### config.mk
export PLATFORM = ihp-sg13g2
export DESIGN_NAME = ide_reset_sequencer
export DESIGN_NICKNAME = d
export VERILOG_FILES = /design/src/rtl/ide_reset_sequencer.sv
export SDC_FILE = /design/constraint.sdc
export NUM_CORES = 1
export LEC_CHECK = 0
export BUFFER_PORTS_ARGS = -buffer_cell sg13g2_buf_2
export CAP_MARGIN = 20
export CORE_MARGIN = 22
export CORE_UTILIZATION = 35
export DETAILED_ROUTE_END_ITERATION = 8
export PLACE_DENSITY = 0.5
export SETUP_SLACK_MARGIN = 0.2
export SLEW_MARGIN = 30
export SYNTH_ARGS = -nofsm -noshare
export SYNTH_HDL_FRONTEND = slang
export SYNTH_SLANG_ARGS = --single-unit
### constraint.sdc
create_clock -name clk -period 1.3 [get_ports clk]
set_input_delay 0.39 -clock clk [delete_from_list [all_inputs] [get_ports clk]]
set_output_delay 0.39 -clock clk [all_outputs]
set_load 0.005 [all_outputs]
### src/rtl/ide_reset_sequencer.sv
`default_nettype none
// ============================================================================
// Module   : ide_reset_sequencer
// Brief    : Device-side ATA post-reset sequencer. Holds BSY while a hardware
//            or software reset is asserted, pulses the signature load on
//            entry to the diagnostic interval, then publishes the diagnostic
//            code and releases BSY with DRDY set.
// Revision : 1.0 - initial release
// ============================================================================
module ide_reset_sequencer #(
    parameter int unsigned DIAG_CYCLES = 32'h0000_0400,
    parameter int unsigned CNT_W       = 21
) (
    input  logic       clk,
    input  logic       rst,
    input  logic       ide_rst,
    input  logic       srst,
    input  logic       diag_fail,
    output logic       bsy,
    output logic       drdy,
    output logic       sig_load,
    output logic [7:0] diag_code,
    output logic       hw_reset,
    output logic       reset_done
);

    typedef enum logic [1:0] {
        ST_HOLD  = 2'd0,
        ST_DIAG  = 2'd1,
        ST_READY = 2'd2
    } state_t;

    // Counter value on the final diagnostic cycle.
    localparam logic [CNT_W-1:0] C_LAST_CNT = CNT_W'(DIAG_CYCLES - 1);

    state_t           r_state_q,      w_state_d;
    logic [CNT_W-1:0] r_cnt_q,        w_cnt_d;
    logic             r_bsy_q,        w_bsy_d;
    logic             r_drdy_q,       w_drdy_d;
    logic             r_sig_load_q,   w_sig_load_d;
    logic             r_reset_done_q, w_reset_done_d;
    logic             r_hw_reset_q,   w_hw_reset_d;
    logic [7:0]       r_diag_code_q,  w_diag_code_d;

    logic             w_any_rst;

    assign w_any_rst = ide_rst | srst;

    // Next-state and next-output computation for the reset protocol.
    always_comb begin
        w_state_d      = r_state_q;
        w_cnt_d        = r_cnt_q;
        w_bsy_d        = r_bsy_q;
        w_drdy_d       = r_drdy_q;
        w_sig_load_d   = 1'b0;
        w_reset_done_d = 1'b0;
        w_diag_code_d  = r_diag_code_q;
        // Track the source of the most recent reset; hardware wins a tie.
        if (ide_rst) begin
            w_hw_reset_d = 1'b1;
        end else if (srst) begin
            w_hw_reset_d = 1'b0;
        end else begin
            w_hw_reset_d = r_hw_reset_q;
        end

        case (r_state_q)
            ST_HOLD: begin
                w_bsy_d  = 1'b1;
                w_drdy_d = 1'b0;
                w_cnt_d  = '0;
                if (!w_any_rst) begin
                    w_state_d    = ST_DIAG;
                    w_sig_load_d = 1'b1;
                end
            end
            ST_DIAG: begin
                w_bsy_d  = 1'b1;
                w_drdy_d = 1'b0;
                if (w_any_rst) begin
                    // Abort: restart the whole sequence once resets drop.
                    w_state_d = ST_HOLD;
                    w_cnt_d   = '0;
                end else if (r_cnt_q == C_LAST_CNT) begin
                    w_state_d      = ST_READY;
                    w_cnt_d        = '0;
                    w_bsy_d        = 1'b0;
                    w_drdy_d       = 1'b1;
                    w_reset_done_d = 1'b1;
                    w_diag_code_d  = diag_fail ? 8'h00 : 8'h01;
                end else begin
                    w_cnt_d = r_cnt_q + CNT_W'(1);
                end
            end
            ST_READY: begin
                w_bsy_d  = 1'b0;
                w_drdy_d = 1'b1;
                if (w_any_rst) begin
                    w_state_d = ST_HOLD;
                    w_bsy_d   = 1'b1;
                    w_drdy_d  = 1'b0;
                end
            end
            default: begin
                w_state_d = ST_HOLD;
                w_cnt_d   = '0;
                w_bsy_d   = 1'b1;
                w_drdy_d  = 1'b0;
            end
        endcase
    end

    // State and registered outputs; global reset overrides everything.
    always_ff @(posedge clk) begin
        if (rst) begin
            r_state_q      <= ST_HOLD;
            r_cnt_q        <= '0;
            r_bsy_q        <= 1'b1;
            r_drdy_q       <= 1'b0;
            r_sig_load_q   <= 1'b0;
            r_reset_done_q <= 1'b0;
            r_hw_reset_q   <= 1'b1;
            r_diag_code_q  <= 8'h00;
        end else begin
            r_state_q      <= w_state_d;
            r_cnt_q        <= w_cnt_d;
            r_bsy_q        <= w_bsy_d;
            r_drdy_q       <= w_drdy_d;
            r_sig_load_q   <= w_sig_load_d;
            r_reset_done_q <= w_reset_done_d;
            r_hw_reset_q   <= w_hw_reset_d;
            r_diag_code_q  <= w_diag_code_d;
        end
    end

    assign bsy        = r_bsy_q;
    assign drdy       = r_drdy_q;
    assign sig_load   = r_sig_load_q;
    assign reset_done = r_reset_done_q;
    assign hw_reset   = r_hw_reset_q;
    assign diag_code  = r_diag_code_q;

endmodule
`default_nettype wire

==> impl_results.md, run 1 <==
* CTS Sinks at 29
* Max-fanout violation count at 0
* CP endpoint kind: flop
* Flops & latches, synth at 29
* Tap cells at 0
* GRT overflow at 0
* Depth of the CTS H-tree at 3
* CP max-delay cell: and4_2
* Cell family with most CP delay: simple AND/OR/NAND/NOR gates
* Fillers at 479
* Via Count at roughly 1500
* Crit Path Max Fanout at 4
* Register area share after synthesis at 0.506
* Tcrit/Tclk final at 0.930
* DP Area at 3160 µm²
* Critical path type: flop to flop
* Die width at 134 µm
* Max-cap viol count at 0
* Final Cell Area at 3710 µm²
* Number of buffers added on ports at 10
* RSZ-0062 raised after global routing: yes
* FF-to-FF setup slack at 90 ps
* Max-slew violations at 0
* Synth top area share at 0.506
* Max VDD drop at 4.19 mV
* FF+latch area at 1440 µm²
* Final worst slack at ~90 ps
* Synth cell types at 31
* Worst EP arrival at 1320 ps
* Multi-input logic area at 1320 µm²
* Initial Util at 0.362
* Synth area leaders: dfrbpq_1 (51%), o21ai_1 (7.4%), nor2_1 (5.9%)
* First-pass GRT wire length at 8840 µm
* Antenna cell count at 0
* Final Power at 0.00174 W
* Area of the mapped netlist at 2810 µm²
* Syn Area/Cell at 15.7 µm²
* Vias in the first global route at 1439
* Highest clock rate at 827 MHz
* Nets at 272
* Clock Path Buffers at 2
* Max incr delay on CP at 240 ps
* Slew HR at 0.916
* Buffer type at the clock tree root: buf_4
* Routed len/inst at 21.1 µm
* Clock Skew at 5.27 ps
* Clk Latency, worst-skew pair at 230 ps
* CP cell instances: nand3_1, buf_4, buf_8, nor4_2, and4_2, a21oi_2, or4_1
* Core Region at 7760 µm²
* Routed vias/inst at between 5 and 6
* Row cnt at 23
* Outcome: completed
* Power Density at 469 nW/µm²
* Die height at approximately 130 µm
* Post-Synthesis Cells at between 150 and 200
* Routed Antenna Nets at 0
* CP bufs+invs at 2
* Actual slew at the worst max-slew pin at 210 ps
* Area leader, netlist: dfrbpq_1
* Gpl congestion at 0.505
* Crit start category: flop
* Share of layout cells above drive strength 1 at 0.246
* Die Footprint at 17900 µm²
* Detail Placement HPWL at 3780 µm
* WP data required at 1410 ps
* CTS clock-pin slew for the worst setup and hold paths at 40 ps
* Largest net degree at the start of global routing at 9
* Ys Warns at 1
* Fin crit period at 1210 ps
* Layout area overhead at 32.1%
* Leakage at 266 nW
* DP Worst Slack at -28.6 ps
* Metal2 wire length at approximately 3200 µm
* Num CTS Buffers at 9
* Hold Buf Count CTS at 0
* Io pins at 18
* Pre-antenna DRT Iters at 4
* WL Metal3 at 2280 µm
* Metal4 wire len at around 180 µm
* DR iter-0 viols at 111
* Hold Vio Cnt, Final at 0
* HP Class: flop to flop
* Post-Route WL at around 5700 µm
* Overall Global Routing Usage at 0.0456
* Final setup viols at 0
* Residual DRC at 0
* CTS tree: done
* Initial antenna violation count at 0
## cells in the final DEF (no fill, tap or decap), types with 9 or more instances in the layout
| cell | netlist | final |
|---|---|---|
| o21ai_1 | 23 | 23 |
| a21oi_1 | 13 | 9 |
| tiehi | 1 | 29 |
| buf_2 | 2 | 19 |
| buf_4 | 1 | 11 |
| dfrbpq_2 | 0 | 10 |
| nand3_1 | 9 | 9 |
| nand2_1 | 12 | 9 |
| nor2_1 | 23 | 20 |
| inv_1 | 6 | 9 |
| dfrbpq_1 | 29 | 19 |
| buf_1 | 12 | 34 |
## worst paths after layout
kind                           start                     to  cells after the start
max          r_cnt_q[0]$_SDFFE_PP0N_         bsy$_SDFF_PP1_                      7
min            hw_reset$_SDFFE_PP1P_  hw_reset$_SDFFE_PP1P_                      2
min reg2reg    hw_reset$_SDFFE_PP1P_  hw_reset$_SDFFE_PP1P_                      2
max reg2reg  r_cnt_q[0]$_SDFFE_PP0N_         bsy$_SDFF_PP1_                      7
## metrics by stage
stage	hold WS [ps]	instances	utilization	setup TNS [ps]
2_1_floorplan	277	213	-	0
3_3_place_gp	277	225	0.407	0
3_5_place_dp	286	225	0.407	-87.8
4_1_cts	296	260	0.457	0
5_1_grt	310	268	0.478	0
6_report	301	268	0.478	0
## final cells by class
type | count | share of cell area
clock buffer | 9 | 0.0352
clock inverter | 3 | 0.00440
inverter | 6 | 0.00879
multi-input combinational | 127 | 0.354
sequential | 29 | 0.387
tie | 36 | 0.0703
timing repair buffer | 58 | 0.140
## flip-flops by register name, summed over array words and instances, names as in the netlist
signal      count
r_state_q       2
r_cnt_q        21
reset_done      1
hw_reset        1
sig_load        1
diag_code       1
drdy            1
bsy             1
## tightest hold or removal path: stages, from the launching register on
cell,delay [ps]
dfrbpq_1,180
inv_1,30
o21ai_1,60
## Yosys cell counts (all sizes together)
cell    count
and3        2
and2        3
a21oi      14
tiehi       1
a22oi       5
buf        15
xnor2       2
and4        2
nor3        6
tielo       1
or3         1
dfrbpq     29
a21o        4
nor2       23
o21ai      23
nor4        7
nand2      13
nor2b       3
nand4       5
nand3       9
xor2        1
inv         6
or4         1
nand3b      3
## cells by family after synthesis
family,Yosys count,share of synthesized area
flops,29,0.506
other cells,2,0.00516
compound gates,46,0.159
simple gates,78,0.261
buf+inv,21,0.0542
xor+xnor,3,0.0155
## what timing repair did
action,in CTS,in global routing
endpoints found under the setup margin,17,26
cloned,0,0
setup buffers,23,8
pin swaps,11,10
gates resized for setup,14,24
## per-layer routing
layer / part of all wire / GRT usage / vias to the layer above
Metal1: - / - / 793
Metal2: 0.57 / 0.124 / 649
Metal3: 0.40 / 0.0651 / 33
Metal4: 0.032 / 0.000799 / 0
Metal5: 0 / 0 / -
## report_power, final
group / internal [W] / switching [W]
registers: 0.00121 / 0.00000209
logic: 0.0000132 / 0.0000326
clock network: 0.000259 / 0.000228
total: 0.00148 / 0.000263
Power figures use the tool's default switching activity.
==> run 2, diff against run 1 <==
--- a/config.mk
+++ b/config.mk
@@ -9,10 +9,10 @@
 export CAP_MARGIN = 20
 export CORE_MARGIN = 22
 export CORE_UTILIZATION = 35
+export CTS_BUF_LIST = sg13g2_buf_2 sg13g2_buf_4 sg13g2_buf_8
 export DETAILED_ROUTE_END_ITERATION = 8
-export PLACE_DENSITY = 0.5
+export PLACE_DENSITY_LB_ADDON = 0.12
 export SETUP_SLACK_MARGIN = 0.2
-export SLEW_MARGIN = 30
 export SYNTH_ARGS = -nofsm -noshare
 export SYNTH_HDL_FRONTEND = slang
 export SYNTH_SLANG_ARGS = --single-unit
==> run 2 against run 1 <==
  * Wire length decreased by 8.1%
  * Cell count decreased by 3.0%
  * Clock skew about the same
  * Total power decreased by 0.52%
  * Worst hold slack got worse by 7.1 ps
  * Combinational power decreased by 4.6%
  * Clock-buffer cell count unchanged
  * Worst setup slack improved by 10 ps
  * Highest routed layer unchanged
==> impl_results.md, run 2 (synthesized netlist as in run 1, its figures left out) <==
* Max VDD drop at 3.38 mV (-19%)
* Hold Buf Count CTS at 0 (unchanged)
* Detail Placement HPWL at 3750 µm (-0.70%)
* DR iter-0 viols at 69 (-38%)
* Critical path type: flop to flop
* Core Region at 7760 µm² (unchanged)
* Pre-antenna DRT Iters at 6 (+2)
* Leakage at 274 nW (+3.2%)
* Routed len/inst at 20.0 µm (-5.3%)
* Nets at 264 (-2.9%)
* Io pins at 18 (unchanged)
* Biggest regs: r_cnt_q: 21 flops, r_state_q: 2 flops
* Most frequent cells in the layout: buf_1 (30), tiehi (29), dfrbpq_1 (26)
* Hold-critical path endpoint: diag_code[0]$_SDFFE_PP0P_
* Initial Util at 0.362 (unchanged)
* Gpl congestion at 0.493 (-2.5%)
* Largest net degree at the start of global routing at 9 (unchanged)
* Actual slew at the worst max-slew pin at 331 ps (+121 ps)
* Commonest non-fill, non-tap cell in the layout: buf_1
* Min-delay src: diag_code[0]$_SDFFE_PP0P_
* Num CTS Buffers at 9 (unchanged)
* Max-fanout violation count at 0 (unchanged)
* Tcrit/Tclk final at 0.923 (-0.00779)
* Slew HR at 0.868 (-0.0484)
* Antenna cell count at 0 (unchanged)
* CTS clock-pin slew for the worst setup and hold paths at 40 ps (about the same)
* Post-Route WL at 5210 µm (-8.1%)
* HP Class: flop to flop
* Reg with most FFs: r_cnt_q
* Fin crit period at 1200 ps (-10.1 ps)
* GRT overflow at 0 (unchanged)
* Crit path launch: r_cnt_q[3]$_SDFFE_PP0N_
* Depth of the CTS H-tree at 3 (unchanged)
* Die width at 134 µm (unchanged)
* Layout area overhead at 26.5%
* Overall Global Routing Usage at 0.0429 (-0.00270)
* Number of buffers added on ports at 10 (unchanged)
* Max-cap viol count at 0 (unchanged)
* Row cnt at 23 (unchanged)
* Routed Antenna Nets at 0 (unchanged)
* Hold Vio Cnt, Final at 0 (unchanged)
* Fillers at 482 (+0.63%)
* Residual DRC at 0 (unchanged)
* Share of layout cells above drive strength 1 at 0.181 (-0.0655)
* Via Count at 1459 (-1.1%)
* Initial antenna violation count at 0 (unchanged)
* Die height at 134 µm (unchanged)
* RSZ-0062 raised after global routing: yes
* FF-to-FF setup slack at 100 ps (about the same)
* Final Power at 0.00173 W (-0.52%)
* Final worst slack at 100 ps (+10.1 ps)
* Routed vias/inst at 5.61 (+2.0%)
* Vias in the first global route at 1470 (+2.2%)
* First-pass GRT wire length at 8260 µm (-6.6%)
* Final setup viols at 0 (unchanged)
* Crit start category: flop
* Reg2Reg Depth at 6 (-1)
* Clock Path Buffers at 2 (unchanged)
* Clk Latency, worst-skew pair at 220 ps (about the same)
* Outcome: completed
* Highest clock rate at 834 MHz (+0.84%)
* Metal4 wire len at 142 µm (-22%)
* CP endpoint kind: flop
* Max reg flops at 21 (unchanged)
* CTS tree: done
* CTS Sinks at 29 (unchanged)
* TNS Setup at 0 ps (unchanged)
* Hold-critical path depth at 2 (unchanged)
* Die Footprint at 17900 µm² (unchanged)
* Max-slew violations at 0 (unchanged)
* DP Worst Slack at 17.9 ps (+46.5 ps)
* Reg2reg end: bsy$_SDFF_PP1_
* Worst EP arrival at 1300 ps (-20 ps)
* WP data required at 1400 ps (about the same)
* Clock Skew at 5.46 ps (+0.196 ps)
* Crit Path Max Fanout at 4 (unchanged)
* Metal2 wire length at 2600 µm (-19%)
* WL Metal3 at 2460 µm (+7.9%)
* Reg2reg start: r_cnt_q[3]$_SDFFE_PP0N_
* Tap cells at 0 (unchanged)
* Buffer type at the clock tree root: buf_4
* Power Density at 488 nW/µm² (+3.9%)
==> run 2: cell types whose count changed in the layout (fill, tap and decap cells not counted), sizes merged <==
cell / change
buf: -8
==> run 2: worst max-delay path by stage <==
stage               cells after the start                  endpoint
finish                                  6            bsy$_SDFF_PP1_
global route                            8  r_cnt_q[16]$_SDFFE_PP0N_
CTS                                     8  r_cnt_q[16]$_SDFFE_PP0N_
detailed placement                      6  r_cnt_q[16]$_SDFFE_PP0N_
global placement                        6  r_cnt_q[16]$_SDFFE_PP0N_
floorplan                               5            bsy$_SDFF_PP1_
==> run 2: stage by stage <==
| step | std cells | util | hold slack [ps] | cell area, µm² |
|---|---|---|---|---|
| floorplan | 213 | - | 277 | 3060 |
| global placement | 234 | 0.416 | 291 | 3230 |
| detailed placement | 234 | 0.416 | 285 | 3230 |
| CTS | 251 | 0.442 | 296 | 3430 |
| global route | 260 | 0.458 | 312 | 3550 |
| finish | 260 | 0.458 | 294 | 3550 |
==> run 2: layout make-up <==
class                           instances  area [µm²]  share of cell area
Clock inverter                          3        16.3             0.00459
Tie cell                               36         261              0.0735
Sequential cell                        29        1430               0.401
Multi-Input combinational cell        127        1280               0.361
Timing Repair Buffer                   50         405               0.114
Clock buffer                            9         131              0.0368
Inverter                                6        32.7             0.00919
==> run 2: what timing repair did <==
item,4_1_cts,5_1_grt
endpoints found under the setup margin,17,23
resized for setup,7,8
pin swaps,9,5
setup buffers,5,9
gates cloned,0,0
endpoints found under the hold margin,0,0
==> run 2: report_power, final <==
group          total [W]  internal (W)  switching, W
logic          0.0000437     0.0000122     0.0000315
registers        0.00121       0.00121    0.00000228
clock network   0.000482      0.000259      0.000222
==> run 2: critical path: stages, from the launching register on <==
cell      delay, ps
dfrbpq_1        210
nand2_1          90
buf_2           130
nor4_2          160
and4_2          230
a21oi_2          90
or4_1           170
==> run 2: metal layers <==
metal	share of wire	vias up	track usage
Metal3	0.47	23	0.0693
Metal5	0	-	0
Metal1	-	773	-
Metal2	0.50	663	0.106
Metal4	0.027	0	0.00107
==> run 3, diff against run 2 <==
--- a/config.mk
+++ b/config.mk
@@ -6,13 +6,14 @@
 export NUM_CORES = 1
 export LEC_CHECK = 0
 export BUFFER_PORTS_ARGS = -buffer_cell sg13g2_buf_2
-export CAP_MARGIN = 20
+export CAP_MARGIN = 10
 export CORE_MARGIN = 22
 export CORE_UTILIZATION = 35
 export CTS_BUF_LIST = sg13g2_buf_2 sg13g2_buf_4 sg13g2_buf_8
 export DETAILED_ROUTE_END_ITERATION = 8
 export PLACE_DENSITY_LB_ADDON = 0.12
 export SETUP_SLACK_MARGIN = 0.2
+export SKIP_CTS_REPAIR_TIMING = 1
 export SYNTH_ARGS = -nofsm -noshare
 export SYNTH_HDL_FRONTEND = slang
 export SYNTH_SLANG_ARGS = --single-unit
==> constraint.sdc (replaced) <==
create_clock -name clk -period 1.3 [get_ports clk]
set_input_delay 0.39 -clock clk [delete_from_list [all_inputs] [get_ports clk]]
set_output_delay 0.39 -clock clk [all_outputs]
set_load 0.1 [all_outputs]
==> run 3 against run 2 <==
  * Highest routed layer is now Metal5
  * Worst hold slack lost 2.1 ps
  * Clock power is 14% higher
  * Global-route usage shrank 0.22 points
  * Sequential share of layout area rose by 0.59 points
  * Critical path depth did not move
==> impl_results.md, run 3 (synthesized netlist as in run 1, its figures left out) <==
* Outcome: completed
* Core Region at 7760 µm² (unchanged)
* Io pins at 18 (unchanged)
* Slew HR at 0.914 (+0.0455)
* Tap cells at 0 (unchanged)
* Number of buffers added on ports at 10 (unchanged)
* Final Core Density at 0.453 (-0.00491)
* Max-slew violations at 0 (unchanged)
* Reg with most FFs: r_cnt_q
* Clk Latency, worst-skew pair at 220 ps (about the same)
* Max VDD drop at 8.29 mV (+150%)
* DR iter-0 viols at 64 (-7.2%)
* Power Density at 524 nW/µm² (+7.6%)
* Leakage at 278 nW (+1.5%)
* Routed len/inst at 19.0 µm (-5.3%)
* Cell family with most CP delay: simple AND/OR/NAND/NOR gates
* Vias in the first global route at 1343 (-8.6%)
* Die height at 134 µm (unchanged)
* Initial antenna violation count at 0 (unchanged)
* Antenna cell count at 0 (unchanged)
* Buffer type at the clock tree root: buf_4
* CP bufs+invs at 1 (unchanged)
* Int Pwr at 0.00154 W (+4.0%)
* WL Metal3 at 2310 µm (-6.3%)
* Clock Path Buffers at 2 (unchanged)
* Most frequent cells in the layout: tiehi (29), o21ai_1 (23), dfrbpq_1 (23)
* HP Class: flop to flop
* CTS clock-pin slew for the worst setup and hold paths at 40 ps (about the same)
* Routed Antenna Nets at 0 (unchanged)
* Max-cap viol count at 0 (unchanged)
* CTS tree: done
* CP max-delay cell: nor4_2
* Clock Skew at 6.43 ps (+0.966 ps)
* TNS Setup at 0 ps (unchanged)
* Share of layout cells above drive strength 1 at 0.196 (+0.0153)
* Actual slew at the worst max-slew pin at 217 ps (-114 ps)
* Die width at 134 µm (unchanged)
* Clock power share at 0.297 (+0.019)
* Final Power at 0.00184 W (+6.4%)
* Overall Global Routing Usage at 0.0407 (-0.00224)
* Detail Placement HPWL at 3710 µm (-1.1%)
* CP endpoint kind: flop
* Row cnt at 23 (unchanged)
* Crit Path Max Fanout at 5 (+1)
* Sw Ratio at 0.167 (+0.0194)
* Critical path type: flop to flop
* Depth of the CTS H-tree at 3 (unchanged)
* Max reg flops at 21 (unchanged)
* Nets at 255 (-3.4%)
* Layout area overhead at 25.1%
* Gpl congestion at 0.494 (+0.18%)
* WP data required at 1390 ps (about the same)
* RSZ-0062 raised after global routing: yes
* Num CTS Buffers at 9 (unchanged)
* Switch Pwr at 0.000308 W (+20%)
* Highest clock rate at 823 MHz (-1.3%)
* Biggest regs: r_cnt_q: 21 flops, r_state_q: 2 flops
* Hold Vio Cnt, Final at 0 (unchanged)
* Tcrit/Tclk final at 0.935 (+0.0122)
* Metal2 wire length at 2410 µm (-7.5%)
* Die Footprint at 17900 µm² (unchanged)
* Commonest non-fill, non-tap cell in the layout: tiehi
* CP cell instances: nand2_1, nor4_2, buf_2, nand4_1, xor2_1, o21ai_1
* GRT overflow at 0 (unchanged)
* Fin crit period at 1220 ps (+15.9 ps)
* Sequential Power Share at 0.655 (-0.042)
* Final setup viols at 0 (unchanged)
* Max-fanout violation count at 0 (unchanged)
* Max incr delay on CP at 230 ps (about the same)
* Metal4 wire len at 117 µm (-18%)
* Initial Util at 0.362 (unchanged)
* Pre-antenna DRT Iters at 4 (-2)
* First-pass GRT wire length at 7890 µm (-4.4%)
* CTS Sinks at 29 (unchanged)
* Routed vias/inst at 5.44 (-3.1%)
* Crit start category: flop
* Largest net degree at the start of global routing at 9 (unchanged)
* Post-Route WL at 4840 µm (-7.1%)
* Via Count at 1386 (-5.0%)
* Combinational share of power at 0.048 (+0.023)
* Residual DRC at 0 (unchanged)
* Worst EP arrival at 1310 ps (about the same)
run 3: path summary, 6_finish.rpt:
| path | startpoint | to | slack [ps] | depth (start not counted) |
|---|---|---|---|---|
| worst max register to register | r_cnt_q[3]$_SDFFE_PP0N_ | r_cnt_q[19]$_SDFFE_PP0N_ | 80 | 6 |
| worst min register to register | r_state_q[0]$_SDFFE_PP0P_ | sig_load$_SDFF_PP0_ | 290 | 1 |
| worst max-delay path | r_cnt_q[3]$_SDFFE_PP0N_ | r_cnt_q[19]$_SDFFE_PP0N_ | 80 | 6 |
| worst min-delay path | r_state_q[0]$_SDFFE_PP0P_ | sig_load$_SDFF_PP0_ | 290 | 1 |
run 3: layout make-up:
cell class,count,area (µm²)
clock buffer,13,167
inverter,6,32.7
clock inverter,3,16.3
timing repair buffer,41,352
sequential,29,1430
multi-input combinational,127,1260
fill,475,4250
tie,36,261
run 3: power groups by stage:
stage | clock [W] | sequential, W | combinational (W)
finish | 0.000548 | 0.00121 | 0.0000876
global route | 0.000618 | 0.00121 | 0.0000958
CTS | 0.000572 | 0.00121 | 0.0000855
detailed placement | 0 | 0.00122 | 0.0000854
global placement | 0 | 0.00122 | 0.0000849
floorplan | 0 | 0.00123 | 0.0000676
run 3: metal layers:
layer / global-route usage / part of all wire / vias to the layer above
Metal3: 0.0687 / 0.48 / 28
Metal2: 0.0975 / 0.50 / 588
Metal5: 0 / 0.0010 / -
Metal4: 0 / 0.024 / 2
Metal1: - / - / 768
run 3: metrics by stage:
stage | instances | setup WS [ps] | instance area (µm²) | hold WS [ps]
after floorplan | 213 | 153 | 3060 | 278
after global placement | 230 | 43.5 | 3200 | 274
after detailed placement | 230 | 33.4 | 3200 | 290
after CTS | 246 | 37.7 | 3380 | 303
after global routing | 255 | 8.27 | 3520 | 305
final | 255 | 84.6 | 3520 | 292
